==> config.mk <==
export PLATFORM = ihp-sg13g2
export DESIGN_NAME = capture_ctrl_flat
export DESIGN_NICKNAME = d
export VERILOG_FILES = /design/src/rtl/capture_ctrl_pkg.sv /design/src/rtl/capture_ctrl_if.sv /design/src/rtl/capture_ctrl_trig_detect.sv /design/src/rtl/capture_ctrl.sv /design/src/flat_wrapper.sv
export SDC_FILE = /design/constraint.sdc
export NUM_CORES = 1
export LEC_CHECK = 0
export ABC_AREA = 1
export BUFFER_PORTS_ARGS = -buffer_cell sg13g2_buf_2
export CORE_ASPECT_RATIO = 1.1
export CORE_MARGIN = 22
export CORE_UTILIZATION = 25
export DETAILED_ROUTE_END_ITERATION = 8
export HOLD_SLACK_MARGIN = 0.05
export PLACE_DENSITY = 0.44
export SLEW_MARGIN = 20
export SYNTH_ARGS = -nofsm -noshare
export SYNTH_HDL_FRONTEND = slang
export SYNTH_SLANG_ARGS = --single-unit
==> constraint.sdc <==
create_clock -name osc_clk -period 1.7 [get_ports osc_clk]
set_input_delay 0.085 -clock osc_clk [delete_from_list [all_inputs] [get_ports osc_clk]]
set_output_delay 0.085 -clock osc_clk [all_outputs]
set_load 0.02 [all_outputs]
==> src/rtl/capture_ctrl_pkg.sv <==
// Shared types and helpers for the scope capture sequencer (package scope_pkg).
package scope_pkg;

  localparam int SAMPLE_W = 8;

  typedef enum logic [2:0] {
    IDLE,
    ARM,
    WAIT_TRIG,
    POST,
    READY
  } cap_state_t;

  // Level crossing test; slope 0 = rising, 1 = falling.
  function automatic logic crossed(
    input logic [SAMPLE_W-1:0] prev,
    input logic [SAMPLE_W-1:0] cur,
    input logic [SAMPLE_W-1:0] lvl,
    input logic                falling
  );
    if (falling) return (prev > lvl) && (cur <= lvl);
    else         return (prev < lvl) && (cur >= lvl);
  endfunction

endpackage

==> src/rtl/capture_ctrl_if.sv <==
// Control, sample stream, RAM write port and readout handshake of capture_ctrl.
interface capture_ctrl_if #(
  parameter int AW = 11
);
  import scope_pkg::*;

  logic                arm;
  logic                sample_valid;
  logic [SAMPLE_W-1:0] sample;
  logic [SAMPLE_W-1:0] trig_level;
  logic                trig_slope;
  logic [AW-1:0]       pre_count;
  logic                rd_done;
  logic                wr_en;
  logic [AW-1:0]       wr_addr;
  logic [SAMPLE_W-1:0] wr_data;
  logic [AW-1:0]       start_addr;
  logic                buf_ready;
  logic                busy;
  logic                forced;

  modport master (
    output arm, sample_valid, sample, trig_level, trig_slope, pre_count, rd_done,
    input  wr_en, wr_addr, wr_data, start_addr, buf_ready, busy, forced
  );

  modport slave (
    input  arm, sample_valid, sample, trig_level, trig_slope, pre_count, rd_done,
    output wr_en, wr_addr, wr_data, start_addr, buf_ready, busy, forced
  );

endinterface

==> src/rtl/capture_ctrl_trig_detect.sv <==
// Previous-sample register and slope compare; hit is combinational on the current sample.
module trig_detect
  import scope_pkg::*;
(
  input  logic                clk,
  input  logic                rst_n,
  input  logic                clear,
  input  logic                sample_valid,
  input  logic [SAMPLE_W-1:0] sample,
  input  logic [SAMPLE_W-1:0] level,
  input  logic                slope,
  input  logic                eval,
  output logic                hit
);

  logic [SAMPLE_W-1:0] prev;
  logic                prev_vld;

  // prev_vld drops at arm so the first sample after arm never sees stale history.
  always_ff @(posedge clk or negedge rst_n) begin
    if (!rst_n) begin
      prev     <= '0;
      prev_vld <= 1'b0;
    end else if (clear) begin
      prev_vld <= 1'b0;
    end else if (sample_valid) begin
      prev     <= sample;
      prev_vld <= 1'b1;
    end
  end

  assign hit = eval && sample_valid && prev_vld && crossed(prev, sample, level, slope);

endmodule

==> src/rtl/capture_ctrl.sv <==
// Trigger/capture sequencer for the scope sample ring buffer.
// Optional auto-trigger timeout is built in when CAPTURE_AUTO_TRIG_EN is defined.
module capture_ctrl
  import scope_pkg::*;
#(
  parameter int DEPTH   = 2048,
  parameter int AW      = 11,
  parameter int TIMEOUT = 65535
) (
  input logic           osc_clk,
  input logic           reset,
  capture_ctrl_if.slave bus
);

  cap_state_t          state;
  logic                wr_en;
  logic [AW-1:0]       wr_addr;
  logic [SAMPLE_W-1:0] wr_data;
  logic [AW-1:0]       start_addr;
  logic                buf_ready;
  logic                busy;
  logic                forced;

  logic [AW-1:0]       pre_lat;
  logic [AW-1:0]       cnt;
  logic [AW-1:0]       rem;
  logic [AW-1:0]       trig_addr;
  logic [SAMPLE_W-1:0] lvl;
  logic                slope;

  logic                write;
  logic                hit;
  logic                fire;
  logic                forced_fire;
  logic [AW-1:0]       cur_addr;
  logic [AW-1:0]       post_len;

  function automatic logic [AW-1:0] clamp_pre(input logic [AW-1:0] p);
    if (32'(p) > 32'(DEPTH - 1)) return AW'(DEPTH - 1);
    else                         return p;
  endfunction

  assign write    = bus.sample_valid && (state == ARM || state == WAIT_TRIG || state == POST);
  // Address the current sample will land on, accounting for a write still in flight.
  assign cur_addr = wr_addr + AW'(wr_en);
  assign post_len = AW'(DEPTH - 1) - pre_lat;

  trig_detect u_trig (
    .clk          (osc_clk),
    .rst_n        (reset),
    .clear        (state == IDLE && bus.arm),
    .sample_valid (bus.sample_valid),
    .sample       (bus.sample),
    .level        (lvl),
    .slope        (slope),
    .eval         (state == WAIT_TRIG),
    .hit          (hit)
  );

`ifdef CAPTURE_AUTO_TRIG_EN
  localparam int TW = $clog2(TIMEOUT + 1);

  logic [TW-1:0] tmo_cnt;
  logic          tmo;

  assign tmo = (tmo_cnt == TW'(TIMEOUT));

  // Counts only while waiting for a trigger and saturates at the timeout.
  always_ff @(posedge osc_clk or negedge reset) begin
    if (!reset) begin
      tmo_cnt <= '0;
    end else if (state != WAIT_TRIG) begin
      tmo_cnt <= '0;
    end else if (!tmo) begin
      tmo_cnt <= tmo_cnt + 1'b1;
    end
  end

  assign fire        = hit || (tmo && bus.sample_valid);
  assign forced_fire = !hit;
`else
  assign fire        = hit;
  assign forced_fire = 1'b0;
`endif

  always_ff @(posedge osc_clk or negedge reset) begin
    if (!reset) begin
      state      <= IDLE;
      wr_en      <= 1'b0;
      wr_addr    <= '0;
      wr_data    <= '0;
      start_addr <= '0;
      buf_ready  <= 1'b0;
      busy       <= 1'b0;
      forced     <= 1'b0;
      pre_lat    <= '0;
      cnt        <= '0;
      rem        <= '0;
      trig_addr  <= '0;
      lvl        <= '0;
      slope      <= 1'b0;
    end else begin
      // Write port: address post-increments after each strobe.
      wr_en <= write;
      if (wr_en) wr_addr <= wr_addr + 1'b1;
      if (write) wr_data <= bus.sample;

      case (state)
        IDLE: begin
          if (bus.arm) begin
            state   <= ARM;
            busy    <= 1'b1;
            forced  <= 1'b0;
            cnt     <= '0;
            pre_lat <= clamp_pre(bus.pre_count);
            lvl     <= bus.trig_level;
            slope   <= bus.trig_slope;
          end
        end

        ARM: begin
          if (cnt == pre_lat) begin
            state <= WAIT_TRIG;
          end else if (bus.sample_valid) begin
            cnt <= cnt + 1'b1;
          end
        end

        WAIT_TRIG: begin
          if (fire) begin
            trig_addr <= cur_addr;
            forced    <= forced_fire;
            // With a full pre-trigger history the trigger sample closes the frame.
            if (post_len == '0) begin
              state      <= READY;
              buf_ready  <= 1'b1;
              start_addr <= cur_addr - pre_lat;
            end else begin
              state <= POST;
              rem   <= post_len;
            end
          end
        end

        POST: begin
          if (bus.sample_valid) begin
            rem <= rem - 1'b1;
            if (rem == AW'(1)) begin
              state      <= READY;
              buf_ready  <= 1'b1;
              start_addr <= trig_addr - pre_lat;
            end
          end
        end

        READY: begin
          if (bus.rd_done) begin
            state     <= IDLE;
            buf_ready <= 1'b0;
            busy      <= 1'b0;
          end
        end

        default: begin
          state     <= IDLE;
          buf_ready <= 1'b0;
          busy      <= 1'b0;
        end
      endcase
    end
  end

  assign bus.wr_en      = wr_en;
  assign bus.wr_addr    = wr_addr;
  assign bus.wr_data    = wr_data;
  assign bus.start_addr = start_addr;
  assign bus.buf_ready  = buf_ready;
  assign bus.busy       = busy;
  assign bus.forced     = forced;

endmodule
==> src/flat_wrapper.sv <==
// flat-port wrapper written by rule: the top's interface ports become plain ports
module capture_ctrl_flat import scope_pkg::*;
#(
  parameter int DEPTH   = 2048,
  parameter int AW      = 11,
  parameter int TIMEOUT = 65535
)
  (osc_clk, reset, bus_arm, bus_sample_valid, bus_sample, bus_trig_level, bus_trig_slope, bus_pre_count, bus_rd_done, bus_wr_en, bus_wr_addr, bus_wr_data, bus_start_addr, bus_buf_ready, bus_busy, bus_forced);
  capture_ctrl_if #(.AW(AW)) bus_i ();
  input logic osc_clk;
  input logic reset;
  input wire logic [$bits(bus_i.arm)-1:0] bus_arm;
  input wire logic [$bits(bus_i.sample_valid)-1:0] bus_sample_valid;
  input wire logic [$bits(bus_i.sample)-1:0] bus_sample;
  input wire logic [$bits(bus_i.trig_level)-1:0] bus_trig_level;
  input wire logic [$bits(bus_i.trig_slope)-1:0] bus_trig_slope;
  input wire logic [$bits(bus_i.pre_count)-1:0] bus_pre_count;
  input wire logic [$bits(bus_i.rd_done)-1:0] bus_rd_done;
  output wire logic [$bits(bus_i.wr_en)-1:0] bus_wr_en;
  output wire logic [$bits(bus_i.wr_addr)-1:0] bus_wr_addr;
  output wire logic [$bits(bus_i.wr_data)-1:0] bus_wr_data;
  output wire logic [$bits(bus_i.start_addr)-1:0] bus_start_addr;
  output wire logic [$bits(bus_i.buf_ready)-1:0] bus_buf_ready;
  output wire logic [$bits(bus_i.busy)-1:0] bus_busy;
  output wire logic [$bits(bus_i.forced)-1:0] bus_forced;
  assign bus_i.arm = bus_arm;
  assign bus_i.sample_valid = bus_sample_valid;
  assign bus_i.sample = bus_sample;
  assign bus_i.trig_level = bus_trig_level;
  assign bus_i.trig_slope = bus_trig_slope;
  assign bus_i.pre_count = bus_pre_count;
  assign bus_i.rd_done = bus_rd_done;
  assign bus_wr_en = bus_i.wr_en;
  assign bus_wr_addr = bus_i.wr_addr;
  assign bus_wr_data = bus_i.wr_data;
  assign bus_start_addr = bus_i.start_addr;
  assign bus_buf_ready = bus_i.buf_ready;
  assign bus_busy = bus_i.busy;
  assign bus_forced = bus_i.forced;
  capture_ctrl #(.DEPTH(DEPTH), .AW(AW), .TIMEOUT(TIMEOUT)) u_core (.osc_clk(osc_clk), .reset(reset), .bus(bus_i));
endmodule
==> results.json <==
{
  "status": "complete, but fails checks",
  "violations": "max-fanout violations, negative setup slack",
  "p_leak_nw": 1590,
  "drc": 0,
  "clk_path_buf_depth": 2,
  "layout-drive-gt1-share_pct": 21.3,
  "syn_inst": 635,
  "gr-total-overflow": 0,
  "final_core_util_pct": 34.4,
  "ant_nets": 0,
  "grt_pass1_wl_mm": 33.7,
  "dp_hpwl_mm": 17.2,
  "rr_startpoint": "u_core.u_trig.prev[7]$_DFFE_PN0P_",
  "post-route-period-util_pct": 103,
  "worst_slack_ns": -0.0443,
  "synth_cell_type_count": 33,
  "grt_usage_pct": 5.17,
  "synth_comb_area_leader": "simple AND/OR/NAND/NOR gates",
  "diodes": 0,
  "detail_route.vias_per_cell": 5.46,
  "min_period_ns": 1.74,
  "die_y_um": 248,
  "synthSimpleGateAreaFrac_pct": 24.8,
  "r2r_slack_ns": -0.04,
  "p_sw_share_pct": 31.1,
  "avgSynthCellArea_um2": 14.9,
  "tightest_slew_ns": 0.311,
  "drv_fanout": 1,
  "drt-metal2-wl_mm": 11.8,
  "pwr-share-comb_pct": 39.6,
  "vias": 4806,
  "worst_slew_margin_rel_pct": 87.6,
  "io_pins": 67,
  "power_density_nw_per_um2": 910,
  "fill_cells": 2470,
  "synth_xor_area_share_pct": 4.74,
  "crit_type": "reg -> reg",
  "coreArea_um2": 37100,
  "totalWireLength_mm": 21.9,
  "nWellTaps": 0,
  "std_cell_rows": 53,
  "wl_per_cell_um": 24.8,
  "numPortBuffers": 65,
  "maxSlewViolCount": 0,
  "area_growth_syn_to_layout_pct": 34.4,
  "fmax_mhz": 573,
  "hold_class": "in -> reg",
  "gp_congestion": 0.493,
  "power_frac_clock_pct": 18.7,
  "critPathMaxFanout": 8,
  "reg2regPathDepth": 16,
  "rsz0062_at_grt": "true",
  "drtIter0Drc": 155,
  "root_buffer": "buf_8",
  "final_common_cell": "buf_1",
  "p_seq_share_pct": 41.7,
  "intPower_mw": 7.99,
  "cts_sinks": 98,
  "dr_wl_metal4_um": 332,
  "r2r_end": "u_core.rem[10]$_DFFE_PN0P_",
  "worstSetupStartpointType": "flop",
  "hold_viol": 0,
  "grt_pass1_vias": 5083,
  "critPathCaptureType": "flop",
  "drtPass1Iterations": 4,
  "min_to": "u_core.bus.busy$_DFFE_PN0P_",
  "cp.required_ns": 1.88,
  "setup-violations-final": 15,
  "finalSetupTns_ns": -0.362,
  "drv_cap": 0,
  "route.metal3.wl_mm": 9.69,
  "insertion_delay_ns": 0.30,
  "antenna_found_initial": 0,
  "synth_seq_cells": 98,
  "p_switching_mw": 3.61,
  "path_clk_slew_ns": 0.03,
  "synth_compound_area_share_pct": 11.4,
  "ys_seq_area_share_pct": 50.6,
  "cts_tree": "done",
  "hold_start": "bus_arm",
  "dpl_worst_slack_ns": -0.120,
  "final_cell_mix": "buf_1, dfrbpq_1, nand2_1",
  "die_width_um": 230,
  "ir_drop_uv": 13500,
  "synth_mux_area_share_pct": 1.91,
  "grt_start_max_net_pins": 17,
  "clock_skew_ns": 0.00620,
  "synth_nets": 668,
  "cts_max_level": 4,
  "start_util_pct": 25.6,
  "critPathArrivalTime_ns": 1.92,
  "synth-warning-count": 1,
  "whs_path_depth": 4,
  "cts_buffers": 17,
  "nets": 901,
  "syn_area_um2": 9490,
  "dieArea_um2": 57000
}
routing by layer:
metal | up-vias | part of all wire, % | GRT usage (%)
Metal5 | - | 0 | 0
Metal4 | 0 | 1.5 | 0.146
Metal3 | 40 | 44 | 8.56
Metal2 | 2127 | 54 | 12.3
Metal1 | 2639 | - | -
Yosys cell counts (all sizes together):
| cell type | count | share of area (%) |
|---|---|---|
| nor2 | 74 | 5.7 |
| inv | 71 | 4.2 |
| a21oi | 41 | 4.0 |
| nand2b | 13 | 1.4 |
| nand2 | 109 | 8.8 |
| nor4 | 6 | 0.69 |
| nor2b | 14 | 1.5 |
| xnor2 | 17 | 2.6 |
| and2 | 4 | 0.40 |
| nand3b | 2 | 0.27 |
| xor2 | 14 | 2.1 |
| dfrbpq | 98 | 51 |
| or2 | 1 | 0.096 |
| buf | 25 | 2.2 |
| nor3 | 25 | 2.5 |
| o21ai | 64 | 6.1 |
| a22oi | 8 | 0.91 |
| nand4 | 7 | 0.80 |
| nand3 | 28 | 2.7 |
| a21o | 3 | 0.40 |
| tielo | 1 | 0.077 |
| mux2 | 10 | 1.9 |
area by class of cell:
| cell class | instances | area [um^2] | area share (%) |
|---|---|---|---|
| clock buffer | 18 | 757 | 5.93 |
| clock inverter | 14 | 76.2 | 0.598 |
| inverter | 71 | 415 | 3.26 |
| multi-input combinational | 440 | 4270 | 33.5 |
| sequential | 98 | 4820 | 37.8 |
| tie | 1 | 7.26 | 0.0569 |
| timing repair buffer | 239 | 2400 | 18.9 |
flip-flops by register name, indices dropped and copies added (netlist names), 3 cells and up:
signal and flops:
u_core.state 3, u_core.bus.start_addr 11, u_core.cnt 11, u_core.bus.wr_data 8, u_core.pre_lat 11, u_core.lvl 8
u_core.rem 11, u_core.bus.wr_addr 11, u_core.u_trig.prev 8, u_core.trig_addr 11
timing repair:
item                                    in CTS  in global routing
pin swaps                                    9                 25
setup buffers                                6                 14
hold buffers                                29                  0
hold endpoints to repair                    36                  0
gates resized for setup                     38                 46
endpoints found under the setup margin      34                 39
power by group through the flow:
stage | Combinational (mW) | Clock (mW) | Sequential, mW
6_report | 4.59 | 2.17 | 4.83
5_1_grt | 5.11 | 2.31 | 4.91
4_1_cts | 4.30 | 2.22 | 4.83
3_5_place_dp | 3.96 | 0 | 4.85
3_3_place_gp | 3.94 | 0 | 4.83
2_1_floorplan | 2.36 | 0 | 4.90
cells by family after synthesis:
family / Yosys count
simple gates: 283
xor+xnor: 31
compound gates: 116
mux: 10
buf+inv: 96
other cells: 1
flops: 98
worst max-delay path by stage:
stage                                                  endpoint                         startpoint  slack, ns
final                                u_core.rem[10]$_DFFE_PN0P_  u_core.u_trig.prev[7]$_DFFE_PN0P_      -0.04
after detailed placement              u_core.rem[3]$_DFFE_PN0P_  u_core.u_trig.prev[7]$_DFFE_PN0P_      -0.12
after CTS                             u_core.rem[3]$_DFFE_PN0P_  u_core.u_trig.prev[6]$_DFFE_PN0P_      -0.05
after global routing      u_core.bus.start_addr[10]$_DFFE_PN0P_  u_core.bus.wr_addr[0]$_DFFE_PN0P_      -0.21
after global placement                u_core.rem[3]$_DFFE_PN0P_  u_core.u_trig.prev[7]$_DFFE_PN0P_      -0.09
after floorplan            u_core.bus.start_addr[9]$_DFFE_PN0P_  u_core.bus.wr_addr[1]$_DFFE_PN0P_       0.01
metrics by stage:
step | std cells | hold slack [ns] | total power, mW | instance area, um^2
global route | 881 | 0.0882 | 12.3 | 12800
floorplan | 635 | 0.182 | 7.26 | 9490
finish | 881 | 0.0758 | 11.6 | 12800
global placement | 801 | 0.255 | 8.77 | 10800
CTS | 868 | 0.0684 | 11.4 | 12400
detailed placement | 801 | 0.256 | 8.81 | 10800
worst max-delay path, cell delays in order (launching register included):
cell and delay, ns:
dfrbpq_2 0.20, inv_2 0.03, nor2_2 0.04, nor4_2 0.18, nand3_1 0.15, nor3_2 0.15, nand2_2 0.07, a21oi_2 0.07
nor2b_2 0.04, a21oi_2 0.07, nand2_2 0.08, nand2_2 0.04, nand3_1 0.15, buf_8 0.15, nor2_2 0.08, nor2_2 0.05
a21oi_2 0.06
(Power assumes the default switching activity.)
